===== config.mk =====
export PLATFORM = asap7
export DESIGN_NAME = timer_datapath
export DESIGN_NICKNAME = d
export VERILOG_FILES = /design/src/rtl/timer_datapath.sv
export SDC_FILE = /design/constraint.sdc
export NUM_CORES = 1
export LEC_CHECK = 0
export ABC_CLOCK_PERIOD_IN_PS = 472
export BUFFER_PORTS_ARGS = -buffer_cell BUFx4_ASAP7_75t_R
export CAP_MARGIN = 20
export CORE_MARGIN = 1.5
export CORE_UTILIZATION = 30
export CORNER = WC
export CTS_CLUSTER_DIAMETER = 25
export DETAILED_ROUTE_END_ITERATION = 16
export SLEW_MARGIN = 5
export SYNTH_ARGS = -nofsm -noshare
export SYNTH_HDL_FRONTEND = slang
export SYNTH_SLANG_ARGS = --single-unit

===== constraint.sdc =====
# times in ps, capacitances in fF
create_clock -name clk -period 472 [get_ports clk]
set_input_delay 94.4 -clock clk [delete_from_list [all_inputs] [get_ports clk]]
set_output_delay 94.4 -clock clk [all_outputs]
set_load 5 [all_outputs]

===== src/rtl/timer_datapath.sv =====
// timer_datapath: captures a serial delay MSB-first, then counts down (delay+1)*CYCLES_PER_UNIT cycles
module timer_datapath #(
    parameter int WIDTH           = 4,
    parameter int CYCLES_PER_UNIT = 1000
) (
    input  logic             clk,
    input  logic             resetn,
    input  logic             data,
    input  logic             shift_ena,
    input  logic             counting,
    output logic [WIDTH-1:0] count,
    output logic             done_counting
);
    localparam int SW = (CYCLES_PER_UNIT > 1) ? $clog2(CYCLES_PER_UNIT) : 1;
    localparam logic [SW-1:0] SUB_MAX = SW'(CYCLES_PER_UNIT - 1);

    logic [WIDTH-1:0] delay_q, delay_d;
    logic [SW-1:0]    sub_q, sub_d;
    logic             delay_zero, sub_zero;

    assign delay_zero = (delay_q == '0);
    assign sub_zero   = (sub_q == '0);

    // Shift wins over counting; a fully drained counter saturates instead of wrapping
    always_comb begin
        delay_d = delay_q;
        sub_d   = sub_q;
        if (shift_ena) begin
            delay_d = WIDTH'({delay_q, data});
            sub_d   = SUB_MAX;
        end else if (counting) begin
            if (!sub_zero) begin
                sub_d = sub_q - SW'(1);
            end else if (!delay_zero) begin
                delay_d = delay_q - WIDTH'(1);
                sub_d   = SUB_MAX;
            end
        end
    end

    always_ff @(posedge clk or negedge resetn) begin
        if (!resetn) begin
            delay_q <= '0;
            sub_q   <= SUB_MAX;
        end else begin
            delay_q <= delay_d;
            sub_q   <= sub_d;
        end
    end

    assign count         = delay_q;
    assign done_counting = counting & delay_zero & sub_zero;
endmodule


* Word-level counts from Yosys, hierarchy flattened
Index checks and enable logic that the tools add are counted.
** Storage, ports and cells
- Register bits after elaboration :: 14
- Input port bits :: 5
- Output and inout bits :: 5
- Logic and storage cells :: 22
** Operators by class
- $add $sub $neg :: 2
- Equality and inequality tests :: 2
- Mux-type cells :: 8
- Bitwise gates (word level) :: 2
- Reductions and logical operators :: 6
** Operators with widths (count)
- $mux W10 :: 4
- $mux W4 :: 4
- $logic_not A10 Y1 :: 1
- $sub A10 B1 Y10 const B :: 1
- $logic_not A4 Y1 :: 1
- $reduce_bool A2 Y1 :: 2
- $sub A4 B1 Y4 const B :: 1
- $ne A3 B3 Y1 const B :: 1
- $reduce_and A3 Y1 :: 1
- $and A1 B1 Y1 :: 2
- $ne A2 B2 Y1 const B :: 1
- $reduce_and A2 Y1 :: 1

* Longest topological paths before layout
Gate-level depths: netlist (run 1).
- Word-level depth :: 5
- Mapped depth :: 6
- Gate-level depth less buffers :: 4

* Least setup slack after synthesis (run 1)
No wires, ideal clock.
- Path kind :: flip-flop to output port
- Start :: register sub_q[1]
- End :: output done_counting
- Data arrival time :: 305.3 ps
- Required time :: 377.6 ps
- Setup slack :: 72.3 ps
- Cell stages (with the launch flop) :: 4
- Path buffers :: 0
- Cell sequence :: DFFASRHQNx1 > AND5x2 > AND2x2 > AND4x1
** Between the ends
- Longest elaborated chain between the ends :: 2
** RTL lines
- start: declaration :: line 18 : logic [SW-1:0] sub_q, sub_d;
- start signal: assignment :: line 47 : sub_q <= sub_d;
- $logic_not A10 Y1 :: line 22 : assign sub_zero = (sub_q == '0);
- $and A1 B1 Y1 :: line 52 : assign done_counting = counting & delay_zero & sub_zero;
- end: declaration :: line 12 : output logic done_counting
Every way passes these cells.

* Worst setup path in the final report (run 1)
Ends and elaborated chain as after synthesis.

==> results of run 1 <==
## cell usage after synthesis (2+ instances only)
cell type,instances
DFFASRHQNx1,14
INVx1,9
OR5x1,3
AND2x2,5
AOI211x1,3
NAND2x1,10
AND4x1,2
BUFx6f,4
BUFx2,2
AO21x1,7
AND5x1,2
OA22x2,2
OA21x2,5
AND3x1,10
OA211x2,4
AND4x2,6
NOR2x1,7
AOI21x1,4
OR3x1,4
## routing by layer
metal	track usage [%]	wire length, um	up-vias
M4	1.37	21	4
M5	0.667	3	0
M1	-	-	454
M6	0	0	0
M3	8.45	169	54
M7	0	0	-
M2	8.49	125	672
## power groups by stage
stage	Clock [mW]	Combinational [mW]	Sequential (mW)
after floorplan	0	0.0192	0.0314
after global placement	0	0.0297	0.0296
after detailed placement	0	0.0298	0.0297
after CTS	0.0202	0.0300	0.0289
after global routing	0.0215	0.0312	0.0290
final	0.0197	0.0299	0.0288
## placed cells by master, fill, tap and decap left out, types with 5 or more instances in the layout
| cell | count |
|---|---|
| TIEHIx1 | 14 |
| BUFx2 | 15 |
| NAND2x1 | 10 |
| INVx1 | 9 |
| OA21x2 | 5 |
| AO21x1 | 7 |
| NOR2x1 | 7 |
| AND3x1 | 9 |
| BUFx4 | 9 |
| AND2x2 | 5 |
| AND4x2 | 6 |
| DFFASRHQNx1 | 14 |
## final cells by class
| cell class | count | area share [%] |
|---|---|---|
| Clock buffer | 4 | 2.12 |
| Tap cell | 50 | 7.86 |
| Sequential cell | 14 | 28.6 |
| Inverter | 10 | 2.44 |
| Multi-Input combinational cell | 80 | 46.0 |
| Timing Repair Buffer | 21 | 9.66 |
| Tie cell | 14 | 3.30 |
## logic make-up (layout without fill, tap and decap cells)
family,count (synthesis),in the layout,share of synthesized area [%]
other,1,14,0.291
AND/OR/NAND/NOR,53,53,35.2
flip-flops,14,14,35.3
AO/OA/AOI/OAI,27,27,20.8
buffers and inverters,17,35,8.43
## path summary, 6_finish.rpt
path,from,endpoint,slack (ps),cells past startpoint
min,resetn,count[1],34,1
min in group clk,shift_ena,sub_q[0],78,2
max in group asynchronous,resetn,sub_q[7],392,1
min reg2reg,count[3],count[3],115,2
max,sub_q[1],done_counting,18,4
max reg2reg,sub_q[1],count[2],81,5
## metrics by stage
step / setup WS [ps] / hold WS [ps] / cell area [um^2]
final: 18.4 / 33.8 / 18.6
after global routing: 5.06 / 29.0 / 18.6
after CTS: 3.25 / 33.0 / 18.2
after detailed placement: 61.5 / 110 / 17.7
after global placement: 63.4 / 111 / 17.7
after floorplan: 72.3 / 51.6 / 15.6
## flip-flops by register name, indices dropped and copies added, names as in the netlist
register	cells
count	4
sub_q	10
## worst max-delay path, stage by stage, from the launching register on
cell	delay (ps)
DFFASRHQNx1	101
AND5x2	67
AND2x2	39
AND4x1	44
BUFx4	44
## repair_timing
item | 4_1_cts | 5_1_grt
setup buffers | 2 | 3
endpoints found under the setup margin | 1 | 1
resized for setup | 1 | 1
pin swaps | 0 | 1
==> results.md, run 1 <==
- Status: finished clean
- Minimum clock period: 454 ps
- Final Cycle Share: 96.1%
- Filler Cell Count: 243
- First-pass GRT wire length: 513 um
- CTS Hold Buffers Added: 0
- Synthesized area per cell: 0.134 um^2
- Power Total: 0.0784 mW
- Rows: 25
- ANT cells: 0
- Via-to-Cell Ratio: 6.13
- WL/cell: 1.65 um
- Vias: 1184
- Pleak: 196 nW
- Core ar.: 47.4 um^2
- Layout Nets: 149
- Drt pass-1 iters: 2
- Register area: 5.31 um^2
- Number of CTS-inserted buffers: 3
- Crit path capture type: output pin
- Root Driver: BUFx2
- Ratio of cells with drive above 1 in the final layout: 35.7%
- Synth-to-Final Area Change: 23.3%
- Max cap viols: 0
- Cells after Synth: 112
- Antenna Nets Post-Route: 0
- Fmax: 2.20 GHz
- Rel. slew slack: 66.1%
- Comb power frac: 38.1%
- PortBufs: 9
- Largest net degree at the start of global routing: 18
- DIE AREA: 102 um^2
- Setup TNS: 0 ps
- Top FF cell, synth: DFFASRHQNx1
- Worst-path clk slew: 42 ps
- H-tree Lvls: 1
- Slew @ Worst Pin: 108 ps
- Synthesized flop and latch total: 14
- Sequential area share after synthesis: 35.3%
- Slew Viols, Final: 0
- Area leader, netlist: DFFASRHQNx1
- Finished Layout Cells: 193
- Placed instance count: 184
- Net switching power: 0.0284 mW
- Pwr per Cell Area: 4220 nW/um^2
- Part of the power in registers: 36.8%
- Starting DRT DRC Count: 20
- Fin. Hold Viols: 0
- Hpwl dp: 237 um
- Die extent in x: 10.1 um
- Endpoints failing setup: 0
- Post-synth ARST share: 100%
- Post-Route WL: 319 um
- Kind of critical path: reg -> out
- Clk buf depth: 2
- Synth top area cells: DFFASRHQNx1, AND3x1, NAND2x1, AND4x2, AO21x1
- Worst skew pair latency: 63 ps
- CTS tree: done
- Crit path required time: 378 ps
- Syn. warnings: 1
- RSZ-0062 raised after global routing: false
- Initial core utilization: 31.8%
- GR Overflow Total: 0
- Final core occ: 39.2%
- Area share of the largest cell type after synthesis: 35.3%
- Vias in the first global route: 1118
- Critical-path maximum fanout: 3
- Multi-input logic area: 8.54 um^2
- Synth cell types: 28
- Routability Congestion: 0.500
- Crit path launch type: flop
- # clock sinks: 14
- Synthesized area: 15.0 um^2
- Peak VDD IR: 0.00110 V
- Crit path DAT: 359 ps
- Worst Skew: 5.38 ps
- Chip Height: 10.1 um
- GRT Total Usage: 3.94%
- IO Pins: 10
- Worst Hold Class: in -> async
- Int Power: 0.0498 mW
- Sw Share: 36.3%
- DRC viols: 0
- Clock share of power: 25.1%
Note: power is estimated with default switching activity, not from simulation.
==> inputs of run 2 (changes only) <==
- ABC_CLOCK_PERIOD_IN_PS: 472 -> 550
- CTS_CLUSTER_DIAMETER: 25 -> default
- clock period: 472 -> 550 ps (I/O delays scaled with it)
==> results.md, run 2 (synthesis results as in run 1) <==
- M4 wire length: 23 um (was 21 um)
- Fmax: 1.92 GHz
- Clock share of power: 26.1% (was 25.1%)
- Vias: 1103 (was 1184)
- Worst Skew: 4.73 ps (was 5.38 ps)
- # clock sinks: 14 (unchanged)
- Root Driver: BUFx2 (unchanged)
- Final Cycle Share: 94.9%
- Layout Nets: 137 (was 149)
- IO Pins: 10 (unchanged)
- Peak VDD IR: 0.000591 V (was 0.00110 V)
- Core ar.: 47.4 um^2 (unchanged)
- Pleak: 172 nW (was 196 nW)
- Critical-path maximum fanout: 8 (was 3)
- Crit-path cells: AND3x1 > AND2x2 > AND4x1 > BUFx4 (was AND5x2 > AND2x2 > AND4x1 > BUFx4)
- H-tree Lvls: 1 (unchanged)
- Slew @ Worst Pin: 130 ps (was 108 ps)
- Net switching power: 0.0241 mW (was 0.0284 mW)
- First-pass GRT wire length: 494 um (was 513 um)
- Setup TNS: 0 ps (unchanged)
- Via-to-Cell Ratio: 6.09 (was 6.13)
- Crit path launch type: flop (unchanged)
- Kind of critical path: reg -> out (unchanged)
- Worst Hold Class: in -> async (unchanged)
- DIE AREA: 102 um^2 (unchanged)
- GRT Total Usage: 3.70% (was 3.94%)
- Initial core utilization: 31.8% (unchanged)
- Routability Congestion: 0.499 (was 0.500)
- Crit path DAT: 412 ps (was 359 ps)
- FF-to-FF setup slack: 110 ps (was 81 ps)
- Max cap viols: 0 (unchanged)
- PortBufs: 9 (unchanged)
- Synth-to-Final Area Change: 16.8% (was 23.3%)
- Crit path required time: 440 ps (was 378 ps)
- Worst r2r dst: sub_q[7] (was count[2])
- Most flops, register: sub_q (unchanged)
- Chip Height: 10.1 um (unchanged)
- Vias in the first global route: 1044 (was 1118)
- DRC viols: 0 (unchanged)
- Sw Share: 36.8% (was 36.3%)
- Rel. slew slack: 59.5% (was 66.1%)
- Clk buf depth: 2 (unchanged)
- Register area: 5.31 um^2 (unchanged)
- Setup bufs post-CTS: 0 (was 2)
- Minimum clock period: 522 ps
- Pwr per Cell Area: 3730 nW/um^2 (was 4220 nW/um^2)
- Int Power: 0.0412 mW (was 0.0498 mW)
- Rows: 25 (unchanged)
- DR WL M3: 149 um (was 169 um)
- ANT cells: 0 (unchanged)
- Worst-path clk slew: 41 ps (was 42 ps)
- Crit path capture type: output pin (unchanged)
- Worst r2r path cells: 4 (was 5)
- Critical-path top delay cell: DFFASRHQNx1 (unchanged)
- Number of CTS-inserted buffers: 3 (unchanged)
- Antenna Nets Post-Route: 0 (unchanged)
- Most frequent cells in the layout: DFFASRHQNx1, TIEHIx1, AND3x1, NAND2x1 (was BUFx2, DFFASRHQNx1, TIEHIx1)
- Max incr delay on CP: 122 ps (was 101 ps)
- Hpwl dp: 227 um (was 237 um)
- CTS Hold Buffers Added: 0 (unchanged)
- Ratio of cells with drive above 1 in the final layout: 29.0% (was 35.7%)
- Comb power frac: 32.6% (was 38.1%)
- WL/cell: 1.64 um (was 1.65 um)
- Multi-input logic area: 8.43 um^2 (was 8.54 um^2)
- Post-cts gate resize count: 0 (was 1)
- Filler Cell Count: 242 (was 243)
- Slew Viols, Final: 0 (unchanged)
- Starting DRT DRC Count: 23 (was 20)
- Reg2reg start: count[0] (was sub_q[1])
- Status: finished clean (unchanged)
- GR Overflow Total: 0 (unchanged)
- Power Total: 0.0656 mW (was 0.0784 mW)
- Max FFs per register: 10 (unchanged)
- CTS tree: done (unchanged)
- Largest net degree at the start of global routing: 18 (unchanged)
- Endpoints failing setup: 0 (unchanged)
- Part of the power in registers: 41.3% (was 36.8%)
- Die extent in x: 10.1 um (unchanged)
- RSZ-0062 raised after global routing: false (unchanged)
- Wl on M2: 119 um (was 125 um)
- Worst skew pair latency: 63 ps (about the same)
- Drt pass-1 iters: 2 (unchanged)
- Post-Route WL: 297 um (was 319 um)
- Fin. Hold Viols: 0 (unchanged)
[run 2: cell types whose count changed in the layout (fill, tap and decap cells not counted), sizes merged]
cell | before | now
BUF | 25 | 13
[run 2: metrics by stage]
| stage | instance area [um^2] | setup WS [ps] | std cells | util, % | hold slack (ps) |
|---|---|---|---|---|---|
| finish | 17.6 | 28.3 | 181 | 37.1 | 48.5 |
| global route | 17.6 | 12.2 | 181 | 37.1 | 43.5 |
| CTS | 17.6 | 28.5 | 181 | 37.1 | 48.2 |
| detailed placement | 17.2 | 106 | 177 | 36.2 | 114 |
| global placement | 17.2 | 110 | 177 | 36.2 | 107 |
| floorplan | 15.6 | 135 | 125 | - | 67.2 |
[run 2: layer usage]
metal | vias up | part of all wire, % | GRT usage, %
M1 | 430 | - | -
M2 | 620 | 40 | 8.17
M3 | 48 | 50 | 7.49
M4 | 5 | 7.7 | 1.65
M5 | 0 | 1.7 | 0.584
M6 | 0 | 0 | 0
M7 | - | 0 | 0
[run 2: final cells by class]
cell class	count	area share (%)
clock buffers	4	2.24
inverters	10	2.57
multi-input cells	80	48.0
flip-flops and latches	14	30.2
well taps	50	8.30
tie cells	14	3.49
repair buffers	9	5.23
[run 2: power by group through the flow]
stage	Sequential, mW	Clock, mW	Combinational, mW
floorplan	0.0269	0	0.0165
global placement	0.0275	0	0.0212
detailed placement	0.0277	0	0.0214
CTS	0.0271	0.0172	0.0215
global route	0.0274	0.0183	0.0223
finish	0.0271	0.0171	0.0214
[run 2: worst max path at each step]
stage,end,startpoint
floorplan,done_counting,sub_q[1]
global placement,done_counting,sub_q[4]
detailed placement,done_counting,sub_q[4]
CTS,done_counting,sub_q[4]
global route,done_counting,sub_q[4]
finish,done_counting,sub_q[4]
[run 2: worst max-delay path: cells and delay by family (launching register included)]
family / cells / cell delay [ps]
and+or+nand+nor: 3 / 181
DFF: 1 / 122
buffers and inverters: 1 / 44
==> inputs of run 3 (changes only) <==
- CORE_UTILIZATION: 30 -> 50
- PLACE_DENSITY: default -> 0.71
==> results.md, run 3 (synthesis results as in run 1) <==
- Status: finished clean (unchanged)
- WL/cell: 1.61 um (was 1.64 um)
- Setup bufs post-CTS: 0 (unchanged)
- IO Pins: 10 (unchanged)
- M4 wire length: 23 um (unchanged)
- First-pass GRT wire length: 454 um (was 494 um)
- Antenna Nets Post-Route: 0 (unchanged)
- Crit-path cells: AND3x1 > AND2x2 > AND4x1 > BUFx4 (unchanged)
- Crit path capture type: output pin (unchanged)
- H-tree Lvls: 1 (unchanged)
- Max FFs per register: 10 (unchanged)
- Slew @ Worst Pin: 124 ps (was 130 ps)
- Fin. Hold Viols: 0 (unchanged)
- Worst Hold Class: in -> async (unchanged)
- DIE AREA: 72.0 um^2 (was 102 um^2)
- Ratio of cells with drive above 1 in the final layout: 29.0% (unchanged)
- Final Cycle Share: 95.0% (was 94.9%)
- Max incr delay on CP: 121 ps (was 122 ps)
- Final core occ: 61.5% (was 37.1%)
- Pwr per Cell Area: 3780 nW/um^2 (was 3730 nW/um^2)
- Chip Height: 8.49 um (was 10.1 um)
- Vias in the first global route: 987 (was 1044)
- Critical-path maximum fanout: 8 (unchanged)
- DR WL M3: 133 um (was 149 um)
- Routability Congestion: 0.491 (was 0.499)
- Post-cts gate resize count: 0 (unchanged)
- GRT Total Usage: 4.88% (was 3.70%)
- Most flops, register: sub_q (unchanged)
- Initial core utilization: 53.8% (was 31.8%)
- Kind of critical path: reg -> out (unchanged)
- Filler Cell Count: 158 (was 242)
- Rows: 19 (was 25)
- FF-to-FF setup slack: 119 ps (was 110 ps)
- GR Overflow Total: 0 (unchanged)
- Vias: 1108 (was 1103)
- Clk buf depth: 2 (unchanged)
- Layout Nets: 137 (unchanged)
- Peak VDD IR: 0.00161 V (was 0.000591 V)
- Endpoints failing setup: 0 (unchanged)
- Hpwl dp: 201 um (was 227 um)
- Root Driver: BUFx2 (unchanged)
- Minimum clock period: 522 ps (about the same)
- Crit path DAT: 412 ps (about the same)
- Rel. slew slack: 61.3% (was 59.5%)
- Crit path required time: 440 ps (about the same)
- Die extent in x: 8.49 um (was 10.1 um)
- Worst-path clk slew: 42 ps (was 41 ps)
- DRC viols: 0 (unchanged)
- Buf/Inv on CP: 1 (unchanged)
- Post-Route WL: 272 um (was 297 um)
- Crit path launch type: flop (unchanged)
- CTS Hold Buffers Added: 0 (unchanged)
- Worst Skew: 5.70 ps (was 4.73 ps)
- Max cap viols: 0 (unchanged)
- Largest net degree at the start of global routing: 18 (unchanged)
- Delay-heaviest family, CP: simple AND/OR/NAND/NOR gates (unchanged)
- Core ar.: 28.0 um^2 (was 47.4 um^2)
- Fmax: 1.91 GHz (was 1.92 GHz)
- Wl on M2: 112 um (was 119 um)
- Most frequent cells in the layout: DFFASRHQNx1, TIEHIx1, AND3x1, NAND2x1 (unchanged)
- Synth-to-Final Area Change: 14.4% (was 16.8%)
- PortBufs: 9 (unchanged)
- Number of CTS-inserted buffers: 3 (unchanged)
- CTS tree: done (unchanged)
- Drt pass-1 iters: 2 (unchanged)
- Starting DRT DRC Count: 16 (was 23)
- RSZ-0062 raised after global routing: false (unchanged)
- Via-to-Cell Ratio: 6.56 (was 6.09)
- Critical-path top delay cell: DFFASRHQNx1 (unchanged)
- Setup TNS: 0 ps (unchanged)
- Worst skew pair latency: 64 ps (was 63 ps)
- Pleak: 172 nW (unchanged)
- # clock sinks: 14 (unchanged)
- ANT cells: 0 (unchanged)
- Slew Viols, Final: 0 (unchanged)
==> run 3: cell counts in the layout (fill, tap and decap cells not counted) <==
No cell type changed its count.
==> run 3: final timing paths <==
check / cells after the start / startpoint / to
hold / removal: 1 / resetn / count[3]
setup reg to reg: 4 / count[2] / sub_q[7]
setup / recovery: 4 / sub_q[4] / done_counting
hold reg to reg: 1 / count[2] / count[3]
max in group asynchronous: 1 / resetn / sub_q[0]
min in group clk: 2 / shift_ena / sub_q[0]
==> run 3: routing by layer <==
| metal | share of wire, % | up-vias | track usage (%) |
|---|---|---|---|
| M7 | 0 | - | 0 |
| M5 | 1.1 | 0 | 1.07 |
| M4 | 8.5 | 7 | 1.53 |
| M2 | 41 | 612 | 11.6 |
| M1 | - | 430 | - |
| M3 | 49 | 59 | 9.56 |
| M6 | 0 | 0 | 0 |
==> run 3: cell type report <==
| class | count | area, um^2 | share of cell area, % |
|---|---|---|---|
| clock buffer | 4 | 0.394 | 2.29 |
| inverter | 10 | 0.452 | 2.62 |
| multi-input combinational | 80 | 8.43 | 48.9 |
| sequential | 14 | 5.31 | 30.8 |
| tap | 38 | 1.11 | 6.44 |
| tie | 14 | 0.612 | 3.56 |
| timing repair buffer | 9 | 0.919 | 5.33 |
==> run 3: power breakdown <==
group	internal, mW	switching, mW	leakage, nW	total, mW
combinational	0.00902	0.0120	128	0.0211
clock	0.00913	0.00773	6.13	0.0169
sequential	0.0231	0.00397	38.3	0.0271
==> run 3: through the flow <==
stage / worst slack (ps) / std cells / hold slack, ps / cell area [um^2] / total power [mW]
final: 27.7 / 169 / 46.0 / 17.2 / 0.0651
after global routing: 11.8 / 169 / 42.6 / 17.2 / 0.0674
after CTS: 28.1 / 169 / 46.3 / 17.2 / 0.0653
after detailed placement: 107 / 165 / 113 / 16.8 / 0.0488
after global placement: 110 / 165 / 109 / 16.8 / 0.0486
after floorplan: 135 / 125 / 67.2 / 15.6 / 0.0434
